## src/rtl/seg_scan_ctrl.sv

```systemverilog
// Two-digit seven-segment scan controller: frame-aligned value commit plus digit time-multiplexing.
// Latency: accepted value drives bcd_out from the next frame boundary; all outputs registered.
// Backpressure: one-entry pending slot; val_ready low while it holds an uncommitted value.
//
// Ports:
//   clk, rst                 - clock, asynchronous active-high reset
//   val_in/val_valid/val_ready - 0..99 value from producer (values >99 clamp to 99)
//   bcd_out                  - active value, feeds the external segment decoder
//   seg_in                   - decoder pattern {tens, ones}, active-low, bit 0 = DP
//   seg_out, dig_en          - shared segment bus and per-digit enables, active-low ([1] = tens)
//   frame_done               - high for the single boundary cycle at the end of each frame
//   ovf                      - active value came from a clamped input
// Build option: define SEG_LEAD_ZERO_BLANK_EN to keep the tens digit dark for values below 10.
module seg_scan_ctrl #(
    parameter int DWELL_CYCLES = 50000,
    parameter int BLANK_CYCLES = 500
) (
    input  logic        clk,
    input  logic        rst,
    input  logic [6:0]  val_in,
    input  logic        val_valid,
    output logic        val_ready,
    output logic [6:0]  bcd_out,
    input  logic [15:0] seg_in,
    output logic [7:0]  seg_out,
    output logic [1:0]  dig_en,
    output logic        frame_done,
    output logic        ovf
);

    localparam int MAXC = (DWELL_CYCLES > BLANK_CYCLES) ? DWELL_CYCLES : BLANK_CYCLES;
    // One extra count of headroom so the reset load of BLANK_CYCLES always fits.
    localparam int CW   = ($clog2(MAXC + 1) < 1) ? 1 : $clog2(MAXC + 1);

    localparam logic [CW-1:0] DWELL_LD  = CW'(DWELL_CYCLES - 1);
    localparam logic [CW-1:0] BLANK_LD  = CW'(BLANK_CYCLES - 1);
    localparam logic [CW-1:0] BLANK_RST = CW'(BLANK_CYCLES);

    typedef enum logic [1:0] {
        S_T  = 2'd0,
        S_BT = 2'd1,
        S_O  = 2'd2,
        S_BO = 2'd3
    } state_t;

    state_t        state, state_n;
    logic [CW-1:0] cnt, cnt_n;

    logic [6:0] pend_val, pend_val_n;
    logic       pend_ovf, pend_ovf_n;
    logic       pend_empty;
    logic       pend_full_n;
    logic       commit_q;

    logic       accept;
    logic       boundary_n;
    logic [7:0] seg_n;
    logic [1:0] dig_n;
    logic [6:0] clamp_val;
    logic       clamp_flag;

    assign val_ready  = pend_empty;
    assign accept     = val_valid & pend_empty;
    assign clamp_flag = (val_in > 7'd99);
    assign clamp_val  = clamp_flag ? 7'd99 : val_in;

    // Counter holds remaining cycles minus one and the state advances when it reaches zero.
    // Reset loads BLANK_CYCLES, so the first boundary cycle lands BLANK_CYCLES cycles after release.
    always_comb begin
        state_n = state;
        cnt_n   = cnt - CW'(1);
        if (cnt == '0) begin
            unique case (state)
                S_T:  begin state_n = S_BT; cnt_n = BLANK_LD; end
                S_BT: begin state_n = S_O;  cnt_n = DWELL_LD; end
                S_O:  begin state_n = S_BO; cnt_n = BLANK_LD; end
                S_BO: begin state_n = S_T;  cnt_n = DWELL_LD; end
                default: begin state_n = S_BO; cnt_n = BLANK_LD; end
            endcase
        end
    end

    // The registered outputs describe the upcoming cycle, so decode from next state.
    // boundary_n marks the edge entering the final S_BO cycle: bcd_out moves there so the
    // decoder settles before the tens digit is lit, and frame_done is high during that cycle.
    always_comb begin
        boundary_n = (state_n == S_BO) && (cnt_n == '0);
        seg_n      = 8'hFF;
        dig_n      = 2'b11;
        unique case (state_n)
            S_T: begin
`ifdef SEG_LEAD_ZERO_BLANK_EN
                if (bcd_out >= 7'd10) begin
                    seg_n = seg_in[15:8];
                    dig_n = 2'b01;
                end
`else
                seg_n = seg_in[15:8];
                dig_n = 2'b01;
`endif
            end
            S_O: begin
                seg_n = seg_in[7:0];
                dig_n = 2'b10;
            end
            default: begin
                seg_n = 8'hFF;
                dig_n = 2'b11;
            end
        endcase
    end

    // Pending contents as they will be after this edge; an accept lands in the slot even
    // when the very next cycle is the boundary, so it still commits at that boundary.
    always_comb begin
        pend_full_n = ~pend_empty | accept;
        pend_val_n  = accept ? clamp_val  : pend_val;
        pend_ovf_n  = accept ? clamp_flag : pend_ovf;
    end

    always_ff @(posedge clk or posedge rst) begin
        if (rst) begin
            state      <= S_BO;
            cnt        <= BLANK_RST;
            seg_out    <= 8'hFF;
            dig_en     <= 2'b11;
            frame_done <= 1'b0;
            bcd_out    <= 7'd0;
            ovf        <= 1'b0;
            pend_val   <= 7'd0;
            pend_ovf   <= 1'b0;
            pend_empty <= 1'b1;
            commit_q   <= 1'b0;
        end else begin
            state      <= state_n;
            cnt        <= cnt_n;
            seg_out    <= seg_n;
            dig_en     <= dig_n;
            frame_done <= boundary_n;
            commit_q   <= boundary_n & pend_full_n;
            pend_val   <= pend_val_n;
            pend_ovf   <= pend_ovf_n;
            if (boundary_n && pend_full_n) begin
                bcd_out <= pend_val_n;
                ovf     <= pend_ovf_n;
            end
            // The slot stays full through the boundary cycle and frees at its end, so a
            // value offered on the boundary cycle waits for the following frame.
            if (accept) begin
                pend_empty <= 1'b0;
            end else if (commit_q) begin
                pend_empty <= 1'b1;
            end
        end
    end

endmodule

```

## config.mk

```make
export PLATFORM = ihp-sg13g2
export DESIGN_NAME = seg_scan_ctrl
export DESIGN_NICKNAME = d
export VERILOG_FILES = /design/src/rtl/seg_scan_ctrl.sv
export SDC_FILE = /design/constraint.sdc
export NUM_CORES = 1
export LEC_CHECK = 0
export ABC_AREA = 1
export BUFFER_PORTS_ARGS = -buffer_cell sg13g2_buf_4
export CAP_MARGIN = 15
export CORE_UTILIZATION = 50
export CTS_CLUSTER_DIAMETER = 100
export DETAILED_ROUTE_END_ITERATION = 16
export GPL_TIMING_DRIVEN = 0
export PLACE_DENSITY_LB_ADDON = 0.25
export SLEW_MARGIN = 20
export SYNTH_ARGS = -nofsm -noshare
export SYNTH_HDL_FRONTEND = slang
export SYNTH_SLANG_ARGS = --single-unit
```

## constraint.sdc

```tcl
create_clock -name clk -period 5.9 [get_ports clk]
set_input_delay 1.18 -clock clk [delete_from_list [all_inputs] [get_ports clk]]
set_output_delay 1.18 -clock clk [all_outputs]
set_load 0.02 [all_outputs]
```

# --- Word-level counts from Yosys, hierarchy flattened ---
# Cells that the tools add are included.
word_totals:
  input_bits: 26
  reg_bits: 47
  wordCells: 42
  output_inout_bits: 20
classes:
  n_reduce_logical: 9
  n_bitwise: 4
  n_addsub: 1
  muxes: 11
  n_lt_le_gt_ge: 1
  n_eq_ne: 5
ops:
  columns: ["op", "n"]
  rows:
  - ["logical NOT 16 bit", 2]
  - ["one-hot mux 16 bit (2 select lines)", 1]
  - ["2-to-1 mux 16 bit", 1]
  - ["one-hot mux 8 bit (2 select lines)", 1]
  - ["subtractor 16 x 1 -> 16 bit, second input constant", 1]
  - ["2-to-1 mux 7 bit", 2]
  - ["== test 2 bit, second input constant", 4]
  - ["one-hot mux 2 bit (4 select lines)", 1]
  - ["> comparator 7 bit, second input constant", 1]
  - ["logical NOT 2 bit", 2]
  - ["one-hot mux 2 bit (2 select lines)", 1]
  - ["OR reduction 2 bit", 2]
  - ["2-to-1 mux 1 bit", 3]
  - ["AND 1 bit", 2]
  - ["== test 2 x 1 -> 1 bit, second input constant", 1]
  - ["logical AND 1 bit", 2]
  - ["2-to-1 mux 2 bit", 1]
  - ["nonzero test 2 bit", 1]
  - ["NOT 1 bit", 1]
  - ["OR 1 bit", 1]

# --- Logic depth before layout (Yosys ltp) ---
# Gate-level depths: netlist of run 1.
depth:
  ltp_word: 7
  ltp_mapped: 16
  depth_no_buf: 15

# --- Least setup slack after synthesis of run 1 ---
# Ideal clock, no wire load.
synth_path:
  path_kind: "input -> register"
  start: "input port val_valid"
  end: "register bcd_out[0]"
  stages: 9
  t_required_ps: 5779
  arrival_time_ps: 1889
  path_buffers: 0
  slack_ps: 3890
  cell_sequence: "inv_1 > nor2_1 > inv_1 > nor3_1 > inv_1 > nand2_1 > inv_1 > nor2b_2 > nor2_1"
synth_rtl:
  columns: ["item", "line_no", "rtl"]
  rows:
  - ["start: declaration", "21", "input logic val_valid,"]
  - ["AND 1 bit", "63", "assign accept = val_valid & pend_empty;"]
  - ["2-to-1 mux 7 bit", "117", "pend_val_n = accept ? clamp_val : pend_val;"]
  - ["net pend_val_n[0]", "49", "logic [6:0] pend_val, pend_val_n;"]
  - ["end signal: assignment", "144", "bcd_out <= pend_val_n;"]
  - ["end: declaration", "23", "output logic [6:0] bcd_out,"]
# The timed path passes the listed nets, and every way through them passes these cells.
# A chain may end at the register's enable or synchronous reset.

# --- Final worst setup path of run 1 ---
layout_path:
  start: "register cnt[0]"
  end: "register bcd_out[6]"
layout_between:
  elab_chain_len: 5
layout_rtl:
  columns: ["item", "line_no", "rtl"]
  rows:
  - ["start: declaration", "47", "logic [CW-1:0] cnt, cnt_n;"]
  - ["start signal: assignment", "136", "cnt <= cnt_n;"]
  - ["subtractor 16 x 1 -> 16 bit / logical NOT 16 bit (equally long branches)", "71, 72", null]
  - ["2-to-1 mux 16 bit / 2-to-1 mux 2 bit (equally long branches)", "72", "if (cnt == '0) begin"]
  - ["logical NOT 16 bit / == test 2 bit (equally long branches)", "87", "boundary_n = (state_n == S_BO) && (cnt_n == '0);"]
  - ["logical AND 1 bit (*)", "87", null]
  - ["logical AND 1 bit (*)", "143", "if (boundary_n && pend_full_n) begin"]
# Mark *: on every way between the ends. The rest lies on a longest branch, timed or not.

==> results.tsv, run 1 <==
metric	value	unit
Worst VDD drop	1.10	mV
n_taps	0	
Worst-Skew Late Latency	0.22	ns
total CTS buffers	9	
worst-margin pin slew	0.308	ns
Final TNS setup	0	ns
Fillers	417	
core box area	7890	µm²
share of layout cells above drive strength 1	22.3	%
Design Area, Final	5010	µm²
yosys warns	1	
max-slew violation count	0	
unrepaired setup endpoints after global routing	false	
top cells by area, synth	dfrbpq_1, inv_1, nand2_1	
reg2reg setup slack	3.47	ns
Max Cap Viol	0	
Initial DRT Pass Iterations	4	
Setup Buffers After CTS	0	
P_leak	0.209	µW
IO Pins	46	
Core Rows	23	
Die W	126	µm
synthesized area per cell	15.3	µm²
Setup violations, final	0	
global route total overflow	0	
power per cell area	115	nW/µm²
P&R area growth vs syn	21.0	%
WP data arrival	2.53	ns
Worst EP required	6.00	ns
Starting Density	52.5	%
Post-Syn Nets	296	
Post-DP Area	4870	µm²
number of diodes	0	
FF+latch count, synth	47	
PortBufs	45	
Yosys top cell area share	55.6	%
Vias	1784	
Worst Hold Class	reg -> reg	
drt drc	0	
Vias/cell	5.31	
Crit Path Max Fanout	8	
ANT nets after route	0	
reg2reg path depth	13	
first-pass GRT wire length	11.8	mm
worst r2r dst	bcd_out[6]	
Root Buffer	buf_4	
routed wire length	7.01	mm
Nets	363	
H-tree Lvls	3	
Synth area leader	dfrbpq_1	
Post-Synthesis Cell Area	4140	µm²
Yosys cell types	22	
minimum period implied by the final worst setup slack	2.43	ns
Tcrit/Tclk final	41.2	%
Die Y	126	µm
Mapped Cells	270	
Hold Startpoint	commit_q	
CTS tree	done	
largest net degree at the start of global routing	9	
worst stage delay on the critical path	0.31	ns
Clock Tree Buf Depth	2	
hold_buf cts	0	
Setup crit start kind	flop	
most frequent CP cell	nor3_2	
post-synthesis sequential area ratio	55.6	%
vias in the first global route	1888	
worst hold path endpoint	val_ready	
Crit Path Category	reg -> reg	
CP endpoint kind	flop	
CTS sink cnt	47	
crit path cell chain	nor2_2 -> nand4_1 -> nor3_2 -> nand4_1 -> nor3_2 -> nand4_1 -> nor3_2 -> nor2b_1 -> nor2_1 -> nand2_2 -> nor3_2 -> nor2b_1 -> nor2_1	
Hold Path Depth	1	
Max-Slew Margin vs Limit	87.7	%
Max Clk Rate	0.412	GHz
Slowest cell on crit path	nand4_1	
CTS clock-pin slew for the worst setup and hold paths	0.05	ns
worst reg2reg startpoint	cnt[0]	
final hold violation count	0	
GPL Wtd Cong	0.543	
GRT Util Overall	6.69	%
max-fanout violation count	0	
post-DP HPWL	5.65	mm
clock skew	0.00430	ns
initial antenna violation count	0	
DRT iter0 DRCs	103	
routed length per instance	20.9	µm
post_cts resized	0	
Die ar.	15900	µm²
status	finished clean	
-- cell usage after synthesis, drive strengths merged --
cell / n
nor4: 1
xnor2: 6
inv: 55
nor3: 9
nand2: 40
nand4: 5
nand2b: 10
nor2: 33
nand3b: 1
a22oi: 3
dfrbpq: 47
xor2: 1
buf: 3
nor2b: 26
nand3: 8
o21ai: 13
a21oi: 9
-- power by group --
group / total (µW) / switching, µW / internal, µW
combinational: 28.6 / 10.4 / 18.2
sequential: 426 / 0.991 / 425
clock: 122 / 65.3 / 56.6
total: 576 / 76.8 / 499
-- final cells by class --
| class | instances | area (µm²) | area share (%) |
|---|---|---|---|
| timing repair buffer | 56 | 733 | 14.6 |
| sequential | 47 | 2300 | 46.0 |
| buffer | 3 | 32.7 | 0.652 |
| clock inverter | 1 | 5.44 | 0.109 |
| inverter | 55 | 299 | 5.98 |
| clock buffer | 9 | 131 | 2.61 |
| multi-input combinational | 165 | 1510 | 30.1 |
-- metal layers --
| metal | GRT usage (%) | routed length, µm | vias up |
|---|---|---|---|
| Metal3 | 10.1 | 3030 | 15 |
| Metal5 | 0 | 0 | - |
| Metal4 | 0 | 89 | 0 |
| Metal2 | 17.6 | 3890 | 770 |
| Metal1 | - | - | 999 |
-- kinds of logic (layout without fill, tap and decap cells) --
logic type             count (synthesis)  after routing  synth area share (%)
XOR/XNOR                               7              7                  2.45
AND/OR/NAND/NOR                      133            133                  28.3
AO/OA/AOI/OAI                         25             25                  5.61
buffers and inverters                 58            124                  8.02
flip-flops                            47             47                  55.6
-- registers in the layout, summed over array words and instances, names as in the netlist --
signal,cells
frame_done,1
dig_en,2
bcd_out,7
seg_out,8
state,2
val_ready,1
pend_val,7
commit_q,1
cnt,16
pend_ovf,1
ovf,1
-- cell usage in the layout (no fill, tap or decap), types with 2 or more instances in the layout --
| cell | Yosys | routed |
|---|---|---|
| inv_1 | 55 | 56 |
| dfrbpq_1 | 47 | 47 |
| nand2_2 | 2 | 2 |
| o21ai_1 | 13 | 13 |
| xnor2_1 | 6 | 6 |
| nor3_1 | 4 | 4 |
| nor2_2 | 3 | 3 |
| buf_4 | 1 | 55 |
| nor2_1 | 30 | 30 |
| buf_2 | 2 | 2 |
| nand2_1 | 38 | 38 |
| nor2b_2 | 8 | 8 |
| nor3_2 | 5 | 5 |
| buf_1 | 0 | 11 |
| a22oi_1 | 3 | 3 |
| nor2b_1 | 18 | 18 |
| a21oi_1 | 9 | 9 |
| nand3_1 | 8 | 8 |
| nand4_1 | 5 | 5 |
| nand2b_1 | 10 | 10 |
-- worst max-delay path: cells and delay by family, from the launching register on --
kind / cells / cell delay (ns)
flops: 1 / 0.21
simple gates: 13 / 2.11
-- per-stage QoR --
step | hold WS [ns] | setup WS, ns | util [%] | std cells | power, µW
2_1_floorplan | 0.243 | 3.69 | - | 270 | 446
5_1_grt | 0.282 | 3.12 | 63.5 | 336 | 594
6_report | 0.266 | 3.47 | 63.5 | 336 | 576
3_5_place_dp | 0.252 | 3.47 | 61.8 | 326 | 459
3_3_place_gp | 0.244 | 3.32 | 60.8 | 315 | 458
4_1_cts | 0.272 | 3.45 | 63.5 | 336 | 581
-- worst max-delay path by stage --
stage | from | end
after floorplan | rst | bcd_out[0]
after global placement | rst | cnt[8]
after detailed placement | cnt[0] | bcd_out[6]
after CTS | cnt[0] | bcd_out[6]
after global routing | cnt[0] | bcd_out[6]
final | cnt[0] | bcd_out[6]
(Power assumes the default switching activity.)
==> run 2: changes to the inputs <==
--- a/config.mk
+++ b/config.mk
@@ -5,10 +5,10 @@
 export SDC_FILE = /design/constraint.sdc
 export NUM_CORES = 1
 export LEC_CHECK = 0
-export ABC_AREA = 1
+export ABC_AREA = 0
 export BUFFER_PORTS_ARGS = -buffer_cell sg13g2_buf_4
 export CAP_MARGIN = 15
-export CORE_UTILIZATION = 50
+export CORE_UTILIZATION = 49
 export CTS_CLUSTER_DIAMETER = 100
 export DETAILED_ROUTE_END_ITERATION = 16
 export GPL_TIMING_DRIVEN = 0
==> constraint.sdc (replaced) <==
create_clock -name clk -period 2.1 [get_ports clk]
set_input_delay 0.42 -clock clk [delete_from_list [all_inputs] [get_ports clk]]
set_output_delay 0.42 -clock clk [all_outputs]
set_load 0.02 [all_outputs]
==> run 2 against run 1 <==
Net effect:
- synthesized cell count down 29%
- non-clock buffer count shrank 2
- power grew to 2.8 times the previous value
- final cell count is 24% lower
- highest routed layer unchanged
- sequential power grew to 2.8 times the previous value
- via count down 20%
- hold slack better by 0.019 ns
- worst setup slack got worse by 3.0 ns
- wire length shrank 16%
- die area decreased by 6.3%
- combinational power rose by 92%
- critical endpoint is now seg_out[2]
- count of clock-buffer cells in the layout stayed put
==> results.tsv, run 2 <==
metric	value	unit	change
crit path cell chain	nor2b_2 -> nand4_1 -> nor4_2 -> mux2_1 -> buf_2 -> buf_1 -> nand2b_1 -> o21ai_1		was nor2_2 -> nand4_1 -> nor3_2 -> nand4_1 -> nor3_2 -> nand4_1 -> nor3_2 -> nor2b_1 -> nor2_1 -> nand2_2 -> nor3_2 -> nor2b_1 -> nor2_1
yosys warns	1		unchanged
Worst Hold Class	reg -> reg		unchanged
Worst EP required	2.21	ns	was 6.00 ns
largest net degree at the start of global routing	9		unchanged
worst stage delay on the critical path	0.33	ns	was 0.31 ns
minimum period implied by the final worst setup slack	1.62	ns	was 2.43 ns
routed wire length	5.89	mm	was 7.01 mm
vias in the first global route	1503		was 1888
routed length per instance	22.9	µm	was 20.9 µm
crit path from	cnt[2]		was cnt[0]
Vias	1421		was 1784
Final TNS setup	0	ns	unchanged
power per cell area	352	nW/µm²	was 115 nW/µm²
share of layout cells above drive strength 1	23.3	%	was 22.3%
worst-margin pin slew	0.319	ns	was 0.308 ns
max-slew violation count	0		unchanged
Largest Register	cnt		unchanged
DRT iter0 DRCs	64		was 103
Mapped Cells	192		was 270
WP data arrival	1.74	ns	was 2.53 ns
FF+latch count, synth	47		unchanged
Yosys top cell area share	62.1	%	was 55.6%
Vias/cell	5.53		was 5.31
Slowest cell on crit path	nor4_2		was nand4_1
Synth area leader	dfrbpq_1		unchanged
hold_buf cts	0		unchanged
synthesized area per cell	19.3	µm²	was 15.3 µm²
Setup Buffers After CTS	0		unchanged
core box area	7190	µm²	was 7890 µm²
Top FF cell, synth	dfrbpq_1		unchanged
unrepaired setup endpoints after global routing	false		unchanged
Crit Path Max Fanout	8		unchanged
final setup margin	0.477	ns	was 3.47 ns
clock skew	0.00656	ns	was 0.00430 ns
Max Clk Rate	0.616	GHz	was 0.412 GHz
CTS tree	done		unchanged
Nets	284		was 363
Crit Path Category	reg -> reg		unchanged
ANT nets after route	0		unchanged
count leader, synth	dfrbpq_1		was inv_1
number of diodes	0		unchanged
Post-synth top cells	dfrbpq_1, inv_1, nand2_1		was inv_1, dfrbpq_1, nand2_1
n_taps	0		unchanged
post-synthesis sequential area ratio	62.1	%	was 55.6%
commonest cells after routing, fill and taps aside	buf_4, dfrbpq_1, inv_1, nand2_1, o21ai_1		was inv_1, buf_4, dfrbpq_1, nand2_1, nor2_1
worst reg2reg startpoint	cnt[2]		was cnt[0]
most common cell after layout, fill and taps aside	buf_4		was inv_1
Die ar.	14900	µm²	was 15900 µm²
Design Area, Final	4570	µm²	was 5010 µm²
IO Pins	46		unchanged
P_leak	0.189	µW	was 0.209 µW
final hold violation count	0		unchanged
number of flip-flops in the largest register	16		unchanged
GPL Wtd Cong	0.436		was 0.543
max-fanout violation count	0		unchanged
CP endpoint kind	flop		unchanged
Worst VDD drop	3.07	mV	was 1.10 mV
Max Cap Viol	0		unchanged
CTS sink cnt	47		unchanged
top cells by area, synth	dfrbpq_1, mux2_1, o21ai_1		was dfrbpq_1, inv_1, nand2_1
first-pass GRT wire length	9.40	mm	was 11.8 mm
Fillers	373		was 417
Initial DRT Pass Iterations	4		unchanged
H-tree Lvls	3		unchanged
drt drc	0		unchanged
Die Y	122	µm	was 126 µm
Die W	122	µm	was 126 µm
Post-DP Area	4430	µm²	was 4870 µm²
initial antenna violation count	0		unchanged
P&R area growth vs syn	23.3	%	was 21.0%
post-DP HPWL	4.65	mm	was 5.65 mm
Worst-Skew Late Latency	0.23	ns	was 0.22 ns
Post-Synthesis Cell Area	3710	µm²	was 4140 µm²
Hold Startpoint	cnt[8]		was commit_q
Yosys cell types	28		was 22
CTS clock-pin slew for the worst setup and hold paths	0.05	ns	about the same
global route total overflow	0		unchanged
Bufs and invs on worst path	2		was 0
status	finished clean		unchanged
post_cts resized	0		unchanged
Post-Syn Nets	218		was 296
Root Buffer	buf_4		unchanged
Setup violations, final	0		unchanged
Tcrit/Tclk final	77.3	%	was 41.2%
Setup crit start kind	flop		unchanged
DP Worst Slack	0.489	ns	was 3.47 ns
PortBufs	45		unchanged
Max-Slew Margin vs Limit	87.3	%	was 87.7%
Top Registers	cnt (16), seg_out (8)		unchanged
Clock Tree Buf Depth	2		unchanged
total CTS buffers	9		unchanged
CP top delay family	simple AND/OR/NAND/NOR gates		unchanged
Core Rows	22		was 23
Starting Density	51.6	%	was 52.5%
GRT Util Overall	5.91	%	was 6.69%
[run 2: changes by cell type in the layout (fill, tap and decap cells not counted), sizes merged, moves of 3 or more]
cell / previous run / this run
a21o: 0 / 3
nand3: 8 / 4
inv: 56 / 23
and2: 0 / 5
o21ai: 13 / 17
nor2: 33 / 9
mux2: 0 / 13
nand2: 40 / 19
or2: 0 / 4
nor2b: 26 / 4
[run 2: worst paths after layout]
path                              end  slack, ns  depth (start not counted)
min in group asynchronous      cnt[3]       0.59                          3
hold reg to reg                cnt[8]       0.29                          1
setup reg to reg           seg_out[2]       0.48                          8
setup / recovery           seg_out[2]       0.48                          8
max in group asynchronous  frame_done       1.00                          5
hold / removal                 cnt[8]       0.29                          1
[run 2: through the flow]
stage          util, %  hold WS, ns  instances  power, µW
2_1_floorplan        -        0.261        192       1250
3_3_place_gp      60.7        0.274        237       1280
3_5_place_dp      61.7        0.276        247       1280
4_1_cts           63.6        0.290        257       1610
5_1_grt           63.6        0.297        257       1650
6_report          63.6        0.286        257       1610
[run 2: layout make-up]
type / count / area, µm² / share of cell area, %
multi-input cells: 121 / 1260 / 27.6
plain buffers: 2 / 23.6 / 0.516
clock inverters: 1 / 5.44 / 0.119
clock buffers: 9 / 131 / 2.86
inverters: 22 / 120 / 2.62
repair buffers: 55 / 726 / 15.9
flip-flops and latches: 47 / 2300 / 50.4
[run 2: per-layer routing]
layer / routed length [µm] / track usage (%) / up-vias / share of wire, %
Metal1: - / - / 805 / -
Metal2: 3400 / 15.7 / 604 / 58
Metal3: 2420 / 8.82 / 12 / 41
Metal4: 61 / 0 / 0 / 1.0
Metal5: 0 / 0 / - / 0
[run 2: worst reg2reg max path, stage by stage, from the launching register on]
cell and delay [ns]:
dfrbpq_1 0.21, nor2b_2 0.15, nand4_1 0.24, nor4_2 0.33, mux2_1 0.23, buf_2 0.08
buf_1 0.13, nand2b_1 0.07, o21ai_1 0.05
[run 2: cells by family after synthesis]
logic type | share of synthesized area (%)
compound gates | 7.34
buf+inv | 3.87
flops | 62.1
xor+xnor | 2.74
mux | 6.36
simple gates | 17.6
[run 2: where the power goes]
| part | internal [µW] | switching [µW] | total [µW] |
|---|---|---|---|
| sequential | 1210 | 2.40 | 1210 |
| combinational | 31.7 | 23.3 | 55.0 |
| clock | 159 | 184 | 343 |
| total | 1400 | 209 | 1610 |
==> run 3: changes to the inputs <==
--- a/config.mk
+++ b/config.mk
@@ -5,10 +5,10 @@
 export SDC_FILE = /design/constraint.sdc
 export NUM_CORES = 1
 export LEC_CHECK = 0
-export ABC_AREA = 0
+export ABC_AREA = 1
 export BUFFER_PORTS_ARGS = -buffer_cell sg13g2_buf_4
 export CAP_MARGIN = 15
-export CORE_UTILIZATION = 49
+export CORE_UTILIZATION = 50
 export CTS_CLUSTER_DIAMETER = 100
 export DETAILED_ROUTE_END_ITERATION = 16
 export GPL_TIMING_DRIVEN = 0
==> constraint.sdc (replaced) <==
create_clock -name clk -period 1.7 [get_ports clk]
set_input_delay 0.34 -clock clk [delete_from_list [all_inputs] [get_ports clk]]
set_output_delay 0.34 -clock clk [all_outputs]
set_load 0.02 [all_outputs]
==> run 3 against run 2 <==
Net effect:
- the run now ends with setup timing unresolved
- utilization grew 6.1 points
- final cell count up 47%
- clock skew rose by 0.0021 ns
- critical path depth is 11 higher
- count of clock-buffer cells in the layout rose by 6
- via count is 38% higher
- first-iteration DRC count increased to 3.0 times the previous value
- critical path type unchanged
- highest routed layer is now Metal5
==> results.tsv, run 3 (synthesis results as in run 1) <==
metric	value	unit	change
status	finished, violations left		was finished clean
violated checks	setup timing		
CTS clock-pin slew for the worst setup and hold paths	0.05	ns	about the same
initial antenna violation count	0		unchanged
PortBufs	45		unchanged
Design Area, Final	5500	µm²	was 4570 µm²
Clock Tree Buf Depth	2		unchanged
ANT nets after route	0		unchanged
power per cell area	375	nW/µm²	was 352 nW/µm²
commonest cells after routing, fill and taps aside	buf_4, inv_1, dfrbpq_1, buf_1, nand2_1		was buf_4, dfrbpq_1, inv_1, nand2_1, o21ai_1
max-slew violation count	0		unchanged
Vias/cell	5.19		was 5.53
most used routing layer	Metal2		unchanged
post-DP HPWL	5.58	mm	was 4.65 mm
Post-DP Area	4890	µm²	was 4430 µm²
reg2reg setup slack	-0.41	ns	was 0.48 ns
IO Pins	46		unchanged
Worst VDD drop	3.47	mV	was 3.07 mV
global route total overflow	0		unchanged
Overall Power	2060	µW	was 1610 µW
Max Clk Rate	0.474	GHz	was 0.616 GHz
Nets	398		was 284
H-tree Lvls	3		unchanged
Worst-Skew Late Latency	0.23	ns	about the same
Hold Startpoint	seg_in[9]		was cnt[8]
routed wire length	7.82	mm	was 5.89 mm
worst r2r dst	bcd_out[5]		was seg_out[2]
Metal4 Use GR	0.0898	%	was 0%
minimum period implied by the final worst setup slack	2.11	ns	was 1.62 ns
GRT Util Overall	7.25	%	was 5.91%
DP Worst Slack	-0.756	ns	was 0.489 ns
max-fanout violation count	0		unchanged
WP data arrival	2.22	ns	was 1.74 ns
Crit Path Max Fanout	8		unchanged
Max-Slew Margin vs Limit	90.5	%	was 87.3%
share of layout cells above drive strength 1	30.2	%	was 23.3%
placed cells	326		was 247
unrepaired setup endpoints after global routing	true		was false
Critical Path End	bcd_out[5]		was seg_out[2]
total CTS buffers	9		unchanged
Die W	126	µm	was 122 µm
n_taps	0		unchanged
clock skew	0.00863	ns	was 0.00656 ns
GPL Wtd Cong	0.527		was 0.436
crit path from	cnt[0]		was cnt[2]
final hold violation count	0		unchanged
global-route track usage on Metal2	19.8	%	was 15.7%
Crit Path Category	reg -> reg		unchanged
largest net degree at the start of global routing	9		unchanged
Die Y	126	µm	was 122 µm
Vias	1958		was 1421
Setup crit start kind	flop		unchanged
core box area	7890	µm²	was 7190 µm²
Root Buffer	buf_4		unchanged
vias in the first global route	2034		was 1503
worst-margin pin slew	0.238	ns	was 0.319 ns
number of diodes	0		unchanged
Fillers	358		was 373
Die ar.	15900	µm²	was 14900 µm²
Worst Hold Class	in -> reg		was reg -> reg
CTS tree	done		unchanged
Initial DRT Pass Iterations	4		unchanged
Final TNS setup	-7.24	ns	was 0 ns
Core Rows	23		was 22
Non-Filler Instances	377		was 257
Starting Density	52.5	%	was 51.6%
number of flip-flops in the largest register	16		unchanged
P_leak	0.191	µW	was 0.189 µW
reg2reg path depth	19		was 8
routed length per instance	20.7	µm	was 22.9 µm
CP endpoint kind	flop		unchanged
Largest Register	cnt		unchanged
Worst EP required	1.81	ns	was 2.21 ns
final setup margin	-0.410	ns	was 0.477 ns
Max Cap Viol	0		unchanged
Setup violations, final	21		was 0
CTS sink cnt	47		unchanged
Tcrit/Tclk final	124	%	was 77.3%
DRT iter0 DRCs	191		was 64
most common cell after layout, fill and taps aside	buf_4		unchanged
P&R area growth vs syn	32.8	%	was 23.3%
worst reg2reg startpoint	cnt[0]		was cnt[2]
Metal3 Use GR	10.3	%	was 8.82%
Top Registers	cnt (16), seg_out (8)		unchanged
drt drc	0		unchanged
first-pass GRT wire length	12.6	mm	was 9.40 mm
[run 3: power breakdown]
group	total [µW]	internal (µW)	switching [µW]
clock	485	236	248
sequential	1480	1470	3.85
combinational	98.5	63.0	35.5
[run 3: worst max-delay path, cell delays in order (launching register included)]
cell and delay (ns):
dfrbpq_2 0.20, nor2_2 0.07, nand4_1 0.12, buf_4 0.11, nor3_2 0.10, nand4_1 0.13
buf_2 0.12, nor3_2 0.13, nand4_1 0.14, buf_2 0.12, buf_1 0.09, nand2_1 0.06
nand2_2 0.08, nor2_2 0.08, nand2_2 0.07, nor2_2 0.05, nand3_1 0.12, buf_8 0.13
nor2b_2 0.05, nor2_1 0.04
[run 3: metal layers]
metal / wire (µm) / vias to the layer above
Metal2: 4410 / 825
Metal1: - / 1076
Metal3: 3150 / 55
Metal4: 247 / 2
Metal5: 7 / -
[run 3: per-stage QoR]
stage	utilization, %	hold WS (ns)
after detailed placement	62.0	0.252
final	69.7	0.256
after global routing	69.7	0.237
after global placement	61.0	0.246
after floorplan	-	0.243
after CTS	68.1	0.244
[run 3: what timing repair did]
action                                  4_1_cts  5_1_grt
hold buffers                                  0        0
setup buffers                                25       12
endpoints found under the setup margin       34       33
pin swaps                                    19       17
resized for setup                            16       18
[run 3: area by class of cell]
cell class	instances	area (µm²)	share of cell area [%]
repair buffers	92	1080	19.7
clock inverters	1	5.44	0.0990
inverters	55	299	5.44
plain buffers	2	38.1	0.693
multi-input cells	165	1590	29.0
clock buffers	15	174	3.17
flip-flops and latches	47	2310	41.9
[run 3: worst min path at each step]
stage                 endpoint  slack (ns)  cells after the start
floorplan            val_ready        0.24                      1
global placement     val_ready        0.25                      1
detailed placement   val_ready        0.25                      1
CTS                 seg_out[1]        0.24                      2
global route        seg_out[5]        0.24                      2
finish              seg_out[1]        0.26                      2
